===== config.mk =====
export PLATFORM = ihp-sg13g2
export DESIGN_NAME = dm_req_arbiter
export DESIGN_NICKNAME = d
export VERILOG_FILES = /design/src/rtl/dm_req_arbiter_pkg.sv /design/src/rtl/dm_req_arbiter_rr_arb2.sv /design/src/rtl/dm_req_arbiter.sv
export SDC_FILE = /design/constraint.sdc
export NUM_CORES = 1
export LEC_CHECK = 0
export BUFFER_PORTS_ARGS = -buffer_cell sg13g2_buf_2
export CORE_ASPECT_RATIO = 1.4
export CORE_MARGIN = 25
export CORE_UTILIZATION = 46
export DETAILED_ROUTE_END_ITERATION = 8
export GPL_TIMING_DRIVEN = 1
export HOLD_SLACK_MARGIN = 0.02
export PLACE_DENSITY = 0.88
export SYNTH_ARGS = -nofsm -noshare
export SYNTH_HDL_FRONTEND = slang
export SYNTH_SLANG_ARGS = --single-unit

===== constraint.sdc =====
create_clock -name clk -period 1.6 [get_ports clk]
set_clock_uncertainty 0.15 [all_clocks]
set_input_delay 0.24 -clock clk [delete_from_list [all_inputs] [get_ports clk]]
set_output_delay 0.24 -clock clk [all_outputs]
set_load 0.03 [all_outputs]

===== src/rtl/dm_req_arbiter_pkg.sv =====
// dm_arb_pkg
// Shared definitions for the data-memory request arbiter:
//   - arb_state_t   : arbiter FSM state encoding (IDLE / ISSUE / WAIT)
//   - PRIO_RR/FIXED : values accepted by the PRIO_MODE parameter
//   - LAT_CNT_W     : width of the read-latency down-counter
//   - out_of_range(): address decode shared by the top level
package dm_arb_pkg;

  typedef enum logic [1:0] {
    ST_IDLE  = 2'd0,
    ST_ISSUE = 2'd1,
    ST_WAIT  = 2'd2
  } arb_state_t;

  localparam int PRIO_RR    = 0;
  localparam int PRIO_FIXED = 1;

  localparam int LAT_CNT_W = 8;

  // Any set bit above the decoded byte-address field means the access
  // falls outside the data memory.
  function automatic logic out_of_range(input logic [31:0] addr, input int aw);
    return (addr >> aw) != 32'd0;
  endfunction

endpackage


===== src/rtl/dm_req_arbiter_rr_arb2.sv =====
// rr_arb2
// Two-way grant generator for the data-memory arbiter. Grants are purely
// combinational from the request lines; a last-grant pointer remembers who
// won the previous arbitration so that, in round-robin mode, a tie goes to
// the other requester.
// Ports:
//   clk, reset     : clock, asynchronous active-low reset
//   req0, req1     : requests from M0 (CPU) and M1 (DMA/debug)
//   update         : 1 when the grant is actually being consumed
//   gnt0, gnt1     : one-hot (or zero) grant
module rr_arb2
  import dm_arb_pkg::*;
#(
  parameter int PRIO_MODE = PRIO_RR
) (
  input  logic clk,
  input  logic reset,
  input  logic req0,
  input  logic req1,
  input  logic update,
  output logic gnt0,
  output logic gnt1
);

  // 1 = M1 received the most recent grant. Resets to 1 so M0 wins the
  // first tie after reset.
  logic last1;

  // On a tie, fixed-priority mode always picks M0; round-robin mode picks
  // whichever requester did not win last time.
  always_comb begin
    gnt0 = 1'b0;
    gnt1 = 1'b0;
    if (req0 && req1) begin
      if ((PRIO_MODE == PRIO_FIXED) || last1) begin
        gnt0 = 1'b1;
      end else begin
        gnt1 = 1'b1;
      end
    end else begin
      gnt0 = req0;
      gnt1 = req1;
    end
  end

  // Pointer moves on every consumed grant, in either mode.
  always_ff @(posedge clk or negedge reset) begin
    if (!reset) begin
      last1 <= 1'b1;
    end else if (update && (gnt0 || gnt1)) begin
      last1 <= gnt1;
    end
  end

endmodule


===== src/rtl/dm_req_arbiter.sv =====
// dm_req_arbiter
// Shares the single-port data-memory SRAM between the CPU load/store unit
// (M0) and the DMA/debug port (M1). One command is latched per arbitration
// and issued as a single-cycle mem_wen or mem_ren strobe; the winner gets
// an ack pulse, and for reads an rvalid pulse carrying mem_rdata once the
// memory latency has elapsed. Out-of-range addresses never reach the
// memory: they are acked with err (and, for reads, rvalid with zero data).
// Ports:
//   clk, reset                : clock, asynchronous active-low reset
//   mN_req/wen/be/addr/wdata/pc : requester N command (held until mN_ack)
//   mN_ack, mN_err            : acceptance pulse, out-of-range flag
//   mN_rvalid, mN_rdata       : read response (rdata valid with rvalid only)
//   mem_wen, mem_ren          : memory strobes, high for exactly one cycle
//   mem_BE/addr/wdata/PC      : latched command, held between accesses
//   mem_rdata                 : registered memory read data
module dm_req_arbiter
  import dm_arb_pkg::*;
#(
  parameter int PRIO_MODE = PRIO_RR,
  parameter int MEM_AW    = 12,
  parameter int RD_LAT    = 1
) (
  input  logic        clk,
  input  logic        reset,
  input  logic        m0_req,
  input  logic        m0_wen,
  input  logic [3:0]  m0_be,
  input  logic [31:0] m0_addr,
  input  logic [31:0] m0_wdata,
  input  logic [31:0] m0_pc,
  output logic        m0_ack,
  output logic        m0_rvalid,
  output logic [31:0] m0_rdata,
  output logic        m0_err,
  input  logic        m1_req,
  input  logic        m1_wen,
  input  logic [3:0]  m1_be,
  input  logic [31:0] m1_addr,
  input  logic [31:0] m1_wdata,
  input  logic [31:0] m1_pc,
  output logic        m1_ack,
  output logic        m1_rvalid,
  output logic [31:0] m1_rdata,
  output logic        m1_err,
  output logic        mem_wen,
  output logic        mem_ren,
  output logic [3:0]  mem_BE,
  output logic [31:0] mem_addr,
  output logic [31:0] mem_wdata,
  output logic [31:0] mem_PC,
  input  logic [31:0] mem_rdata
);

  arb_state_t state;

  logic gnt0, gnt1;

  // Latched command attributes needed after IDLE.
  logic win1;
  logic cmd_wen;
  logic cmd_oor;
  // 0 while an out-of-range read is being answered, so rdata reads as zero.
  logic rd_mem;
  logic [LAT_CNT_W-1:0] lat_cnt;

  // Winner's command, selected from the grant.
  logic        sel_wen;
  logic [3:0]  sel_be;
  logic [31:0] sel_addr;
  logic [31:0] sel_wdata;
  logic [31:0] sel_pc;
  logic        sel_oor;

  rr_arb2 #(
    .PRIO_MODE(PRIO_MODE)
  ) u_arb (
    .clk   (clk),
    .reset (reset),
    .req0  (m0_req),
    .req1  (m1_req),
    .update(state == ST_IDLE),
    .gnt0  (gnt0),
    .gnt1  (gnt1)
  );

  always_comb begin
    sel_wen   = gnt1 ? m1_wen   : m0_wen;
    sel_be    = gnt1 ? m1_be    : m0_be;
    sel_addr  = gnt1 ? m1_addr  : m0_addr;
    sel_wdata = gnt1 ? m1_wdata : m0_wdata;
    sel_pc    = gnt1 ? m1_pc    : m0_pc;
    sel_oor   = out_of_range(sel_addr, MEM_AW);
  end

  // Read data is taken straight from the memory in the rvalid cycle, since
  // the SRAM only presents it for that cycle; outside rvalid it is forced
  // to zero.
  assign m0_rdata = (m0_rvalid && rd_mem) ? mem_rdata : 32'd0;
  assign m1_rdata = (m1_rvalid && rd_mem) ? mem_rdata : 32'd0;

  // Arbiter FSM. All outputs are registered and set on the transition into
  // the cycle in which they are visible, so ack and the memory strobe appear
  // during ISSUE, and rvalid appears in the final WAIT cycle. Pulse outputs
  // default to 0 every cycle; the mem_* command bus holds its last value.
  always_ff @(posedge clk or negedge reset) begin
    if (!reset) begin
      state     <= ST_IDLE;
      win1      <= 1'b0;
      cmd_wen   <= 1'b0;
      cmd_oor   <= 1'b0;
      rd_mem    <= 1'b0;
      lat_cnt   <= '0;
      m0_ack    <= 1'b0;
      m1_ack    <= 1'b0;
      m0_err    <= 1'b0;
      m1_err    <= 1'b0;
      m0_rvalid <= 1'b0;
      m1_rvalid <= 1'b0;
      mem_wen   <= 1'b0;
      mem_ren   <= 1'b0;
      mem_BE    <= 4'd0;
      mem_addr  <= 32'd0;
      mem_wdata <= 32'd0;
      mem_PC    <= 32'd0;
    end else begin
      m0_ack    <= 1'b0;
      m1_ack    <= 1'b0;
      m0_err    <= 1'b0;
      m1_err    <= 1'b0;
      m0_rvalid <= 1'b0;
      m1_rvalid <= 1'b0;
      mem_wen   <= 1'b0;
      mem_ren   <= 1'b0;

      case (state)
        ST_IDLE: begin
          if (gnt0 || gnt1) begin
            win1      <= gnt1;
            cmd_wen   <= sel_wen;
            cmd_oor   <= sel_oor;
            rd_mem    <= !sel_oor;
            mem_BE    <= sel_be;
            mem_addr  <= sel_addr;
            mem_wdata <= sel_wdata;
            mem_PC    <= sel_pc;
            m0_ack    <= gnt0;
            m1_ack    <= gnt1;
            m0_err    <= gnt0 && sel_oor;
            m1_err    <= gnt1 && sel_oor;
            if (sel_oor) begin
              // Rejected reads are answered in the ack cycle.
              m0_rvalid <= gnt0 && !sel_wen;
              m1_rvalid <= gnt1 && !sel_wen;
            end else begin
              mem_wen <= sel_wen;
              mem_ren <= !sel_wen;
            end
            state <= ST_ISSUE;
          end
        end

        ST_ISSUE: begin
          if (!cmd_wen && !cmd_oor) begin
            lat_cnt <= LAT_CNT_W'(RD_LAT - 1);
            if (RD_LAT == 1) begin
              m0_rvalid <= !win1;
              m1_rvalid <= win1;
            end
            state <= ST_WAIT;
          end else begin
            state <= ST_IDLE;
          end
        end

        // lat_cnt counts the WAIT cycles still to come after the current
        // one; rvalid is raised on entry to the last of them.
        ST_WAIT: begin
          if (lat_cnt == '0) begin
            state <= ST_IDLE;
          end else begin
            lat_cnt <= lat_cnt - LAT_CNT_W'(1);
            if (lat_cnt == LAT_CNT_W'(1)) begin
              m0_rvalid <= !win1;
              m1_rvalid <= win1;
            end
          end
        end

        default: state <= ST_IDLE;
      endcase
    end
  end

endmodule


==> results_dict.tcl, run 1 <==
set metrics [dict create \
    status "finished with violations" \
    violations "fanout limit" \
    die_w_um 182.1 \
    required_ns 1.21 \
    relSlewSlack_pct 85.51 \
    cp_num_buf_inv 2 \
    core_area_um2 23860 \
    wl_metal3_um 20290 \
    clock_latency_ns 0.36 \
    multi_input_comb_area_um2 4603 \
    critical-path-max-stage-delay_ns 0.19 \
    syn_avg_cell_area_um2 20.58 \
    slew_viol_final 0 \
    hpwlAfterDp_um 31350 \
    start_util_pct 47.09 \
    finalHoldViolations 0 \
    final_cells 1227 \
    finalSetupViolCount 0 \
    final_antenna_net_count 0 \
    fin_nets 1462 \
    min_path_cells 3 \
    drv_fanout 1 \
    worstSetupPathType "flip-flop to output port" \
    tightest_slew_ns 0.3634 \
    dpl.cell_count 1002 \
    wl_metal4_um 4888 \
    area_growth_syn_to_layout_pct 74.68 \
    regArea_um2 6027 \
    drt_iter0_markers 734 \
    syn_nets 784 \
    cts_root_buf "buf_8" \
    clock-sinks 123 \
    tap_cells 0 \
    grtUsageTotal_pct 14.76 \
    rows 48 \
    fmaxAchievable_mhz 651.0 \
    synth_seq_cells 123 \
    crit_slowest_cell "dfrbpq_1" \
    antenna_found_initial 0 \
    p_int_mw 11.29 \
    synth_flop_cell "dfrbpq_1" \
    cts_buffer_depth 3 \
    dr_total_vias 7744 \
    clockPowerShare_pct 26.1 \
    endpoint_kind "output port" \
    peakVddDrop_mv 9.485 \
    yosysUniqueCellTypes 29 \
    die_h_um 234.9 \
    wl_per_cell_um 40.33 \
    routedLengthmetal2_um 24300 \
    die-area_um2 42780 \
    io_buffers 409 \
    crit_cells 4 \
    cp-start-kind "flip-flop" \
    crit_chain "and2_2 > buf_1 > and2_1 > buf_2" \
    cts_tree "done" \
    period_needed_ns 1.536 \
    drive_gt1_share_pct 40.75 \
    fillers 687 \
    cp_max_fo 6 \
    synth_cells 546 \
    min_path_type "input pin to flip-flop" \
    routed_via_density 6.311 \
    r2r_cells 7 \
    p_seq_share_pct 40.5 \
    firstDrtPassIters 4 \
    max-cap-violations 0 \
    h-tree-depth 5 \
    grt_max_degree 17 \
    p_leak_nw 525.3 \
    yosys.area.top_type "dfrbpq_1" \
    p_per_area_nw_per_um2 824.1 \
    combPwrFrac_pct 33.4 \
    fin_crit_sh_pct 96.00 \
    cts_made_buffers 49 \
    finalWirelength_um 49480 \
    cp.arrival_ns 1.15 \
    place_area_um2 15230 \
    drc 0 \
    grt_overflow_total 0 \
    ys_warn_count 1 \
    sw_frac_of_total_pct 30.20 \
    timing.hold.ws_ns 0.03524 \
    syn-cell-area_um2 11240 \
    clkTransAtPathRegs_ns 0.02 \
    finalInstanceArea_um2 19630 \
    ys_seq_area_share_pct 53.63 \
    cp_top_family "simple AND/OR/NAND/NOR gates" \
    p_sw_mw 4.885 \
    first_global_vias 7471 \
    grt_pass1_wl_um 67190 \
    synth_top_area_share_pct 53.63 \
    routabilityCongestion 0.6930 \
    utilization_pct 82.25 \
    io_pins 410 \
    diodes 0 \
    yosys-top-cells-area "dfrbpq_1 54%, mux2_1 24%, and2_1 5.8%" \
]
## layout by cell type, fill, tap and decap left out, types with 2 or more instances in the layout
| master | count |
|---|---|
| buf_2 | 433 |
| dlygate4sd3_1 | 170 |
| mux2_1 | 146 |
| dfrbpq_1 | 122 |
| and2_1 | 70 |
| buf_1 | 53 |
| inv_1 | 40 |
| buf_8 | 38 |
| o21ai_1 | 34 |
| a22oi_1 | 29 |
| buf_16 | 16 |
| nor4_1 | 11 |
| nand3_1 | 9 |
| nand2_1 | 8 |
| a21oi_1 | 8 |
| nor2_1 | 5 |
| nor3_1 | 4 |
| buf_4 | 4 |
| and3_1 | 3 |
| or2_1 | 3 |
| a21o_1 | 3 |
| and2_2 | 2 |
| nand2_2 | 2 |
| or4_1 | 2 |
| nor2_2 | 2 |
| nor2b_1 | 2 |
| nand4_1 | 2 |
## power groups by stage
stage | clock network (mW) | registers, mW | logic (mW)
6_report | 4.22 | 6.56 | 5.40
5_1_grt | 4.37 | 6.63 | 5.66
4_1_cts | 4.15 | 6.45 | 5.14
3_5_place_dp | 0 | 6.45 | 4.83
3_3_place_gp | 0 | 6.42 | 4.75
2_1_floorplan | 0 | 7.55 | 1.81
## layout make-up
| class | count | area share (%) |
|---|---|---|
| clock buffers | 49 | 7.663 |
| clock inverters | 5 | 0.1387 |
| inverters | 36 | 1.026 |
| multi-input cells | 349 | 23.45 |
| flip-flops and latches | 123 | 30.71 |
| repair buffers | 665 | 37.01 |
## synth_stat cells, types with 4 or more instances
cell type,count
a22oi_1,29
dfrbpq_1,123
nor3_1,4
a21oi_1,8
buf_2,9
buf_1,16
nor4_1,11
nand2_1,9
nand3_1,9
nor2_1,5
buf_4,10
and2_1,72
o21ai_1,34
mux2_1,146
inv_1,35
## worst register-to-register path, delay by kind of cell, from the launching register on
family	cells	stage delay (ns)
buf+inv	3	0.58
mux	2	0.31
flops	1	0.19
simple gates	2	0.18
## through the flow
stage	power, mW	TNS (ns)	worst slack [ns]
final	16.17	0	0.06397
after global routing	16.66	-0.01913	-0.01397
after CTS	15.74	0	0.006376
after detailed placement	11.28	0	0.1329
after global placement	11.17	0	0.1562
after floorplan	9.356	0	0.4212
## worst paths after layout
| path | startpoint | to | slack [ns] |
|---|---|---|---|
| max in group asynchronous | reset | mem_wdata[7] | 0.76 |
| worst max register to register | u_arb.last1 | mem_wdata[16] | 0.07 |
| min in group asynchronous | reset | mem_wen | 0.17 |
| worst min register to register | lat_cnt[7] | lat_cnt[7] | 0.15 |
| worst max-delay path | rd_mem | m0_rdata[10] | 0.06 |
| worst min-delay path | m1_addr[19] | mem_addr[19] | 0.04 |
## logic make-up (layout without fill, tap and decap cells)
logic type | count (synthesis) | in the layout | share of synthesized area [%]
buffers and inverters | 74 | 755 | 5.474
AOI/OAI and AO/OA | 74 | 74 | 6.531
DFF | 123 | 123 | 53.63
and+or+nand+nor | 129 | 129 | 10.79
muxes | 146 | 146 | 23.58
## flip-flops by register name, summed over array words and instances (netlist names), 2 cells and up
name and cells:
mem_PC 32, mem_addr 32, mem_wdata 32, lat_cnt 8
mem_BE 4, state 2
## metal layers
layer | up-vias | part of all wire, % | global-route usage (%)
Metal5 | - | 0.0081 | 0
Metal4 | 6 | 9.9 | 2.372
Metal3 | 560 | 41 | 20.57
Metal2 | 3810 | 49 | 38.53
Metal1 | 3368 | - | -
## timing repair
action / CTS / global route
endpoints found under the hold margin: 87 / 5
hold buffers: 164 / 6
gates resized for setup: 3 / 17
endpoints found under the setup margin: 11 / 56
pin swaps: 0 / 1
setup buffers: 0 / 1
Power figures use the tool's default switching activity.
==> run 2: changes to the inputs <==
--- a/config.mk
+++ b/config.mk
@@ -13,6 +13,7 @@
 export GPL_TIMING_DRIVEN = 1
 export HOLD_SLACK_MARGIN = 0.02
 export PLACE_DENSITY = 0.88
+export SETUP_SLACK_MARGIN = 0.1
 export SYNTH_ARGS = -nofsm -noshare
 export SYNTH_HDL_FRONTEND = slang
 export SYNTH_SLANG_ARGS = --single-unit
==> constraint.sdc (replaced) <==
create_clock -name clk -period 1.6 [get_ports clk]
set_clock_uncertainty 0.15 [all_clocks]
set_input_delay 0.24 -clock clk [delete_from_list [all_inputs] [get_ports clk]]
set_output_delay 0.24 -clock clk [all_outputs]
set_load 0.005 [all_outputs]
==> run 2 against run 1 <==
The flow still finishes with violations (fanout limit). Critical endpoint is now m1_rdata[12]. Worst hold slack worse by 0.0031 ns. Maximum frequency up 2.5%. Cell count down 0.41%. Critical path type unchanged. Wire length up 5.6%. Register-to-register slack better by 0.09 ns. Total power down 7.2%. Utilization up 0.12 points.
==> results_dict.tcl, run 2 (synthesis results as in run 1) <==
set metrics [dict create \
    status "finished with violations" \
    violations "fanout limit" \
    cp-start-kind "flip-flop" \
    finalInstanceArea_um2 19660 \
    cpMostUsedCell "buf_2" \
    wl_per_cell_um 42.75 \
    h-tree-depth 5 \
    wl_metal4_um 6566 \
    fmaxAchievable_mhz 667.5 \
    cts_tree "done" \
    peakVddDrop_mv 6.375 \
    grt_pass1_wl_um 69630 \
    final_antenna_net_count 0 \
    clock-sinks 123 \
    antenna_found_initial 0 \
    hpwlAfterDp_um 31610 \
    grtUsageTotal_pct 15.48 \
    io_pins 410 \
    diodes 0 \
    cts_made_buffers 49 \
    place_area_um2 15220 \
    dr_total_vias 7933 \
    first_global_vias 7599 \
    p_sw_mw 3.740 \
    drt_iter0_markers 962 \
    start_util_pct 47.09 \
    finalWirelength_um 52240 \
    regToRegSetupSlack_ns 0.16 \
    finalHoldViolations 0 \
    grt_overflow_total 0 \
    p_leak_nw 520.7 \
    clock_latency_ns 0.37 \
    drc 0 \
    period_needed_ns 1.498 \
    tap_cells 0 \
    worstSetupPathType "flip-flop to output port" \
    rsz0062_at_grt "yes" \
    fillers 705 \
    worstHoldStart "m0_addr[24]" \
    die_h_um 234.9 \
    routed_via_density 6.492 \
    die_w_um 182.1 \
    area_growth_syn_to_layout_pct 74.94 \
    p_per_area_nw_per_um2 763.7 \
    final.setup.worst_slack_ns 0.1018 \
    cp_max_fo 7 \
    crit_chain "and2_2 > buf_2 > and2_1 > buf_2" \
    p_int_mw 11.27 \
    p_seq_share_pct 43.9 \
    combPwrFrac_pct 28.0 \
    routedLengthmetal2_um 25050 \
    utilization_pct 82.38 \
    sw_frac_of_total_pct 24.91 \
    grt_max_degree 17 \
    firstDrtPassIters 5 \
    finalSetupViolCount 0 \
    cp.arrival_ns 1.11 \
    fin_nets 1457 \
    r2r_start "u_arb.last1" \
    pre_cts_slack_ns 0.06110 \
    drive_gt1_share_pct 41.41 \
    r2r_cells 6 \
    slew_viol_final 0 \
    min_path_type "input pin to flip-flop" \
    dpl.cell_count 996 \
    clockPowerShare_pct 28.2 \
    required_ns 1.21 \
    crit_slowest_cell "and2_2" \
    endpoint_kind "output port" \
    reg_top3 "mem_PC x32, mem_addr x32, mem_wdata x32" \
    cts_root_buf "buf_8" \
    max-cap-violations 0 \
    tightest_slew_ns 0.2774 \
    rows 48 \
    io_buffers 409 \
    final_cells 1222 \
    final_cell_mix "432 x buf_2, 166 x dlygate4sd3_1, 146 x mux2_1, 122 x dfrbpq_1, 70 x and2_1" \
    die-area_um2 42780 \
    drv_fanout 1 \
    min_path_cells 3 \
    final_common_cell "buf_2" \
    core_area_um2 23860 \
    whs_endpoint "mem_addr[24]" \
    rr_endpoint "mem_wdata[15]" \
    routabilityCongestion 0.7015 \
    cts_buffer_depth 3 \
    critical-path-max-stage-delay_ns 0.21 \
    clkTransAtPathRegs_ns 0.02 \
    fin_crit_sh_pct 93.64 \
    wl_metal3_um 20620 \
    relSlewSlack_pct 88.93 \
    fin_setup_tns_ns 0 \
]
run 2: cell count changes in the layout (fill, tap and decap cells not counted), moves of 2 or more:
cell / previous run / this run
buf_1: 53 / 47
dlygate4sd3_1: 170 / 166
buf_8: 38 / 41
buf_4: 4 / 6
run 2: what timing repair did:
item,4_1_cts,5_1_grt
gates resized for setup,11,23
setup endpoints to repair,44,114
hold endpoints to repair,84,4
setup buffers,0,6
pin swaps,0,4
gates cloned,0,0
hold buffers,162,4
run 2: through the flow:
step	power (mW)	hold slack [ns]
5_1_grt	15.50	0.02103
2_1_floorplan	8.123	0.1194
6_report	15.01	0.03217
3_3_place_gp	9.915	0.1384
3_5_place_dp	10.03	0.1407
4_1_cts	14.49	0.02096
run 2: routing by layer:
| layer | up-vias | GRT usage, % | part of all wire [%] |
|---|---|---|---|
| Metal5 | - | 0 | 0.0038 |
| Metal2 | 3976 | 39.13 | 48 |
| Metal4 | 2 | 4.786 | 13 |
| Metal3 | 592 | 20.77 | 39 |
| Metal1 | 3363 | - | - |
run 2: layout make-up:
| class | instances | area, um2 | share of cell area (%) |
|---|---|---|---|
| timing repair buffer | 660 | 7292 | 37.10 |
| sequential | 123 | 6027 | 30.66 |
| multi-input combinational | 349 | 4605 | 23.43 |
| clock inverter | 5 | 27.22 | 0.1385 |
| inverter | 36 | 201.4 | 1.025 |
| clock buffer | 49 | 1504 | 7.652 |
run 2: worst max-delay path by stage:
stage	from	end	slack, ns	depth (start not counted)
6_report	rd_mem	m1_rdata[12]	0.10	4
5_1_grt	rd_mem	m0_rdata[3]	0.04	4
4_1_cts	rd_mem	m0_rdata[9]	0.11	4
3_5_place_dp	m0_req	m1_rvalid	0.06	7
3_3_place_gp	m0_req	m0_rvalid	0.11	7
2_1_floorplan	m0_req	mem_addr[13]	0.42	8
run 2: power groups by stage:
stage / clock [mW] / sequential (mW) / combinational, mW
2_1_floorplan: 0 / 6.39 / 1.73
3_3_place_gp: 0 / 6.42 / 3.50
3_5_place_dp: 0 / 6.45 / 3.59
4_1_cts: 4.15 / 6.44 / 3.89
5_1_grt: 4.39 / 6.67 / 4.44
6_report: 4.23 / 6.58 / 4.20
run 2: worst max-delay path, delay by kind of cell (launching register included):
| kind | cells | cell delay (ns) |
|---|---|---|
| DFF | 1 | 0.20 |
| buffers and inverters | 2 | 0.24 |
| and+or+nand+nor | 2 | 0.31 |
==> run 3: changes to the inputs <==
--- a/config.mk
+++ b/config.mk
@@ -12,8 +12,9 @@
 export DETAILED_ROUTE_END_ITERATION = 8
 export GPL_TIMING_DRIVEN = 1
 export HOLD_SLACK_MARGIN = 0.02
-export PLACE_DENSITY = 0.88
+export PLACE_DENSITY = 0.87
 export SETUP_SLACK_MARGIN = 0.1
 export SYNTH_ARGS = -nofsm -noshare
 export SYNTH_HDL_FRONTEND = slang
+export SYNTH_HIERARCHICAL = 1
 export SYNTH_SLANG_ARGS = --single-unit
==> run 3 against run 2 <==
The run still ends with fanout limit unresolved. Via count increased by 29%. Critical path depth increased by 7. Die area increased by 1.9%. Register-to-register slack got worse by 0.14 ns. Utilization increased by 2.9 points. Synthesized cell count increased by 37%. Sequential cell count unchanged. Cell count increased by 21%. Count of clock-buffer cells in the layout unchanged. Wire length increased by 22%. Total power increased by 3.0%. Combinational power increased by 4.8%. Critical path type is now flip-flop to flip-flop. Critical endpoint is now mem_wdata[16]. Largest cell class unchanged. Highest routed layer unchanged.
==> results_dict.tcl, run 3 <==
set metrics [dict create \
    clock_latency_ns 0.36 \
    relSlewSlack_pct 88.18 \
    p_leak_nw 508.6 \
    routed_via_density 6.939 \
    regToRegSetupSlack_ns 0.02 \
    max-cap-violations 0 \
    clkTransAtPathRegs_ns 0.03 \
    period_needed_ns 1.578 \
    slew_viol_final 0 \
    io_buffers 409 \
    crit_cells 11 \
    area_growth_syn_to_layout_pct 82.12 \
    fmaxAchievable_mhz 633.7 \
    yosys.area.top_type "dfrbpq_1" \
    power_mw 15.46 \
    r2r_cells 11 \
    crit_slowest_cell "dfrbpq_2" \
    endpoint_kind "flip-flop" \
    die_w_um 183.8 \
    cp_top_family "buffers and inverters" \
    dr_total_vias 10260 \
    yosys-top-cells-area "dfrbpq_1 52%, o21ai_1 8.9%, a21oi_1 8.6%" \
    worstSetupPathType "flip-flop to flip-flop" \
    cts_buffer_depth 3 \
    start_util_pct 46.80 \
    grt_overflow_total 0 \
    final_common_cell "buf_2" \
    critical-path-max-stage-delay_ns 0.19 \
    synth_flop_cell "dfrbpq_1" \
    fin_crit_sh_pct 98.63 \
    rsz0062_at_grt "yes" \
    syn_nets 986 \
    synth_compound_area_share_pct 17.82 \
    clock-sinks 123 \
    hpwlAfterDp_um 32250 \
    final_cell_mix "440 x buf_2, 200 x dlygate4sd3_1, 121 x dfrbpq_1, 113 x o21ai_1, 108 x a21oi_1" \
    first_global_vias 9283 \
    die_h_um 237.3 \
    drv_fanout 1 \
    routedLengthmetal2_um 26170 \
    utilization_pct 85.23 \
    drive_gt1_share_pct 37.01 \
    fin_nets 1713 \
    synthMuxAreaShare_pct 0.3149 \
    critPathLaunch "u_arb/last1" \
    ys_warn_count 4 \
    synthMostInstantiatedCell "dfrbpq_1" \
    cts_made_buffers 49 \
    wl_metal3_um 25170 \
    cts_root_buf "buf_8" \
    synth_seq_cells 123 \
    routabilityCongestion 0.6519 \
    finalHoldViolations 0 \
    die-area_um2 43610 \
    io_pins 410 \
    r2r_start "u_arb/last1" \
    firstDrtPassIters 5 \
    rows 49 \
    drc 0 \
    tap_cells 0 \
    finalSetupViolCount 0 \
    antenna_found_initial 0 \
    final_antenna_net_count 0 \
    synthTopCellsByCount "123 x dfrbpq_1, 113 x o21ai_1, 109 x a21oi_1, 105 x nand2_1, 105 x nor2b_1" \
    syn_avg_cell_area_um2 15.41 \
    drt_iter0_markers 1577 \
    reg_top3 "mem_PC x32, mem_addr x32, mem_wdata x32" \
    violations "fanout limit" \
    min_path_type "input pin to flip-flop" \
    synthSimpleGateAreaFrac_pct 24.80 \
    cp_num_buf_inv 6 \
    core_area_um2 24630 \
    wl_per_cell_um 43.12 \
    cp.arrival_ns 1.65 \
    grt_max_degree 17 \
    yosysUniqueCellTypes 27 \
    synth_top_area_share_pct 52.28 \
    grt_pass1_wl_um 79170 \
    cts_tree "done" \
    required_ns 1.67 \
    crit_chain "buf_1 > buf_1 > a21oi_2 > nor2_1 > nand2b_2 > buf_8 > buf_8 > buf_4 > buf_2 > nand2_1 > o21ai_1" \
    h-tree-depth 5 \
    cp_max_fo 8 \
    peakVddDrop_mv 10.38 \
    rr_endpoint "mem_wdata[16]" \
    ys_seq_area_share_pct 52.28 \
    syn-cell-area_um2 11530 \
    wl_metal4_um 12000 \
    grtUsageTotal_pct 17.09 \
    synth_comb_area_leader "simple AND/OR/NAND/NOR gates" \
    tightest_slew_ns 0.2964 \
    p_per_area_nw_per_um2 736.6 \
    synth_cells 748 \
    synth_xor_area_share_pct 0 \
    diodes 0 \
    cp-endpoint "mem_wdata[16]" \
    cp-start-kind "flip-flop" \
    finalWirelength_um 63730 \
    status "finished with violations" \
]
==> run 3: final cells by class <==
cell class / count / area, um2
clock buffer: 49 / 1504
timing repair buffer: 734 / 8350
multi-input combinational: 556 / 5019
sequential: 123 / 6029
clock inverter: 5 / 27.22
fill: 688 / 3638
inverter: 11 / 59.88
==> run 3: cells by family (layout without fill, tap and decap cells) <==
group	Yosys count	count (layout)
AO/OA/AOI/OAI	225	225
buffers and inverters	69	799
flip-flops	123	123
multiplexers	2	2
AND/OR/NAND/NOR	329	329
==> run 3: what timing repair did <==
item	4_1_cts	5_1_grt
endpoints found under the hold margin	103	0
setup buffers	4	6
pin swaps	2	13
hold buffers	202	0
gates resized for setup	9	69
setup endpoints to repair	60	121
==> run 3: power by group <==
group	switching (mW)	total, mW	internal, mW
clock	1.37	4.35	2.97
combinational	2.44	4.40	1.96
sequential	0.707	6.71	6.01
total	4.52	15.5	10.9
==> run 3: worst min-delay path by stage <==
stage,endpoint,startpoint,slack (ns),depth (start not counted)
after floorplan,lat_cnt[7],lat_cnt[7],0.10,2
after global placement,mem_wdata[17],mem_wdata[17],0.12,2
after detailed placement,mem_PC[26],mem_PC[26],0.12,2
after CTS,m0_err,m0_req,0.02,5
after global routing,m0_err,m0_req,0.03,5
final,m0_err,m0_req,0.05,5
==> run 3: worst reg2reg max path, stage by stage (launching register included) <==
cell	delay [ns]
dfrbpq_2	0.19
buf_1	0.08
buf_1	0.09
a21oi_2	0.08
nor2_1	0.09
nand2b_2	0.13
buf_8	0.09
buf_8	0.07
buf_4	0.12
buf_2	0.16
nand2_1	0.13
o21ai_1	0.07
==> run 3: metrics by stage <==
stage	cells	hold slack, ns	area (um2)	TNS (ns)	setup slack, ns
after global routing	1478	0.03291	20990	-0.2453	-0.04911
after detailed placement	1214	0.1249	15810	-2.521	-0.1471
after CTS	1474	0.02367	20700	0	0.1055
after floorplan	748	0.1046	11530	0	0.2430
final	1478	0.04657	20990	0	0.02199
after global placement	1211	0.1204	15780	0	0.02274
==> run 3: per-layer routing <==
layer | vias to the layer above | global-route usage [%] | share of wire (%)
Metal5 | - | 0.008104 | 0.62
Metal4 | 76 | 6.405 | 19
Metal3 | 1250 | 23.67 | 40
Metal2 | 4869 | 41.17 | 41
Metal1 | 4061 | - | -
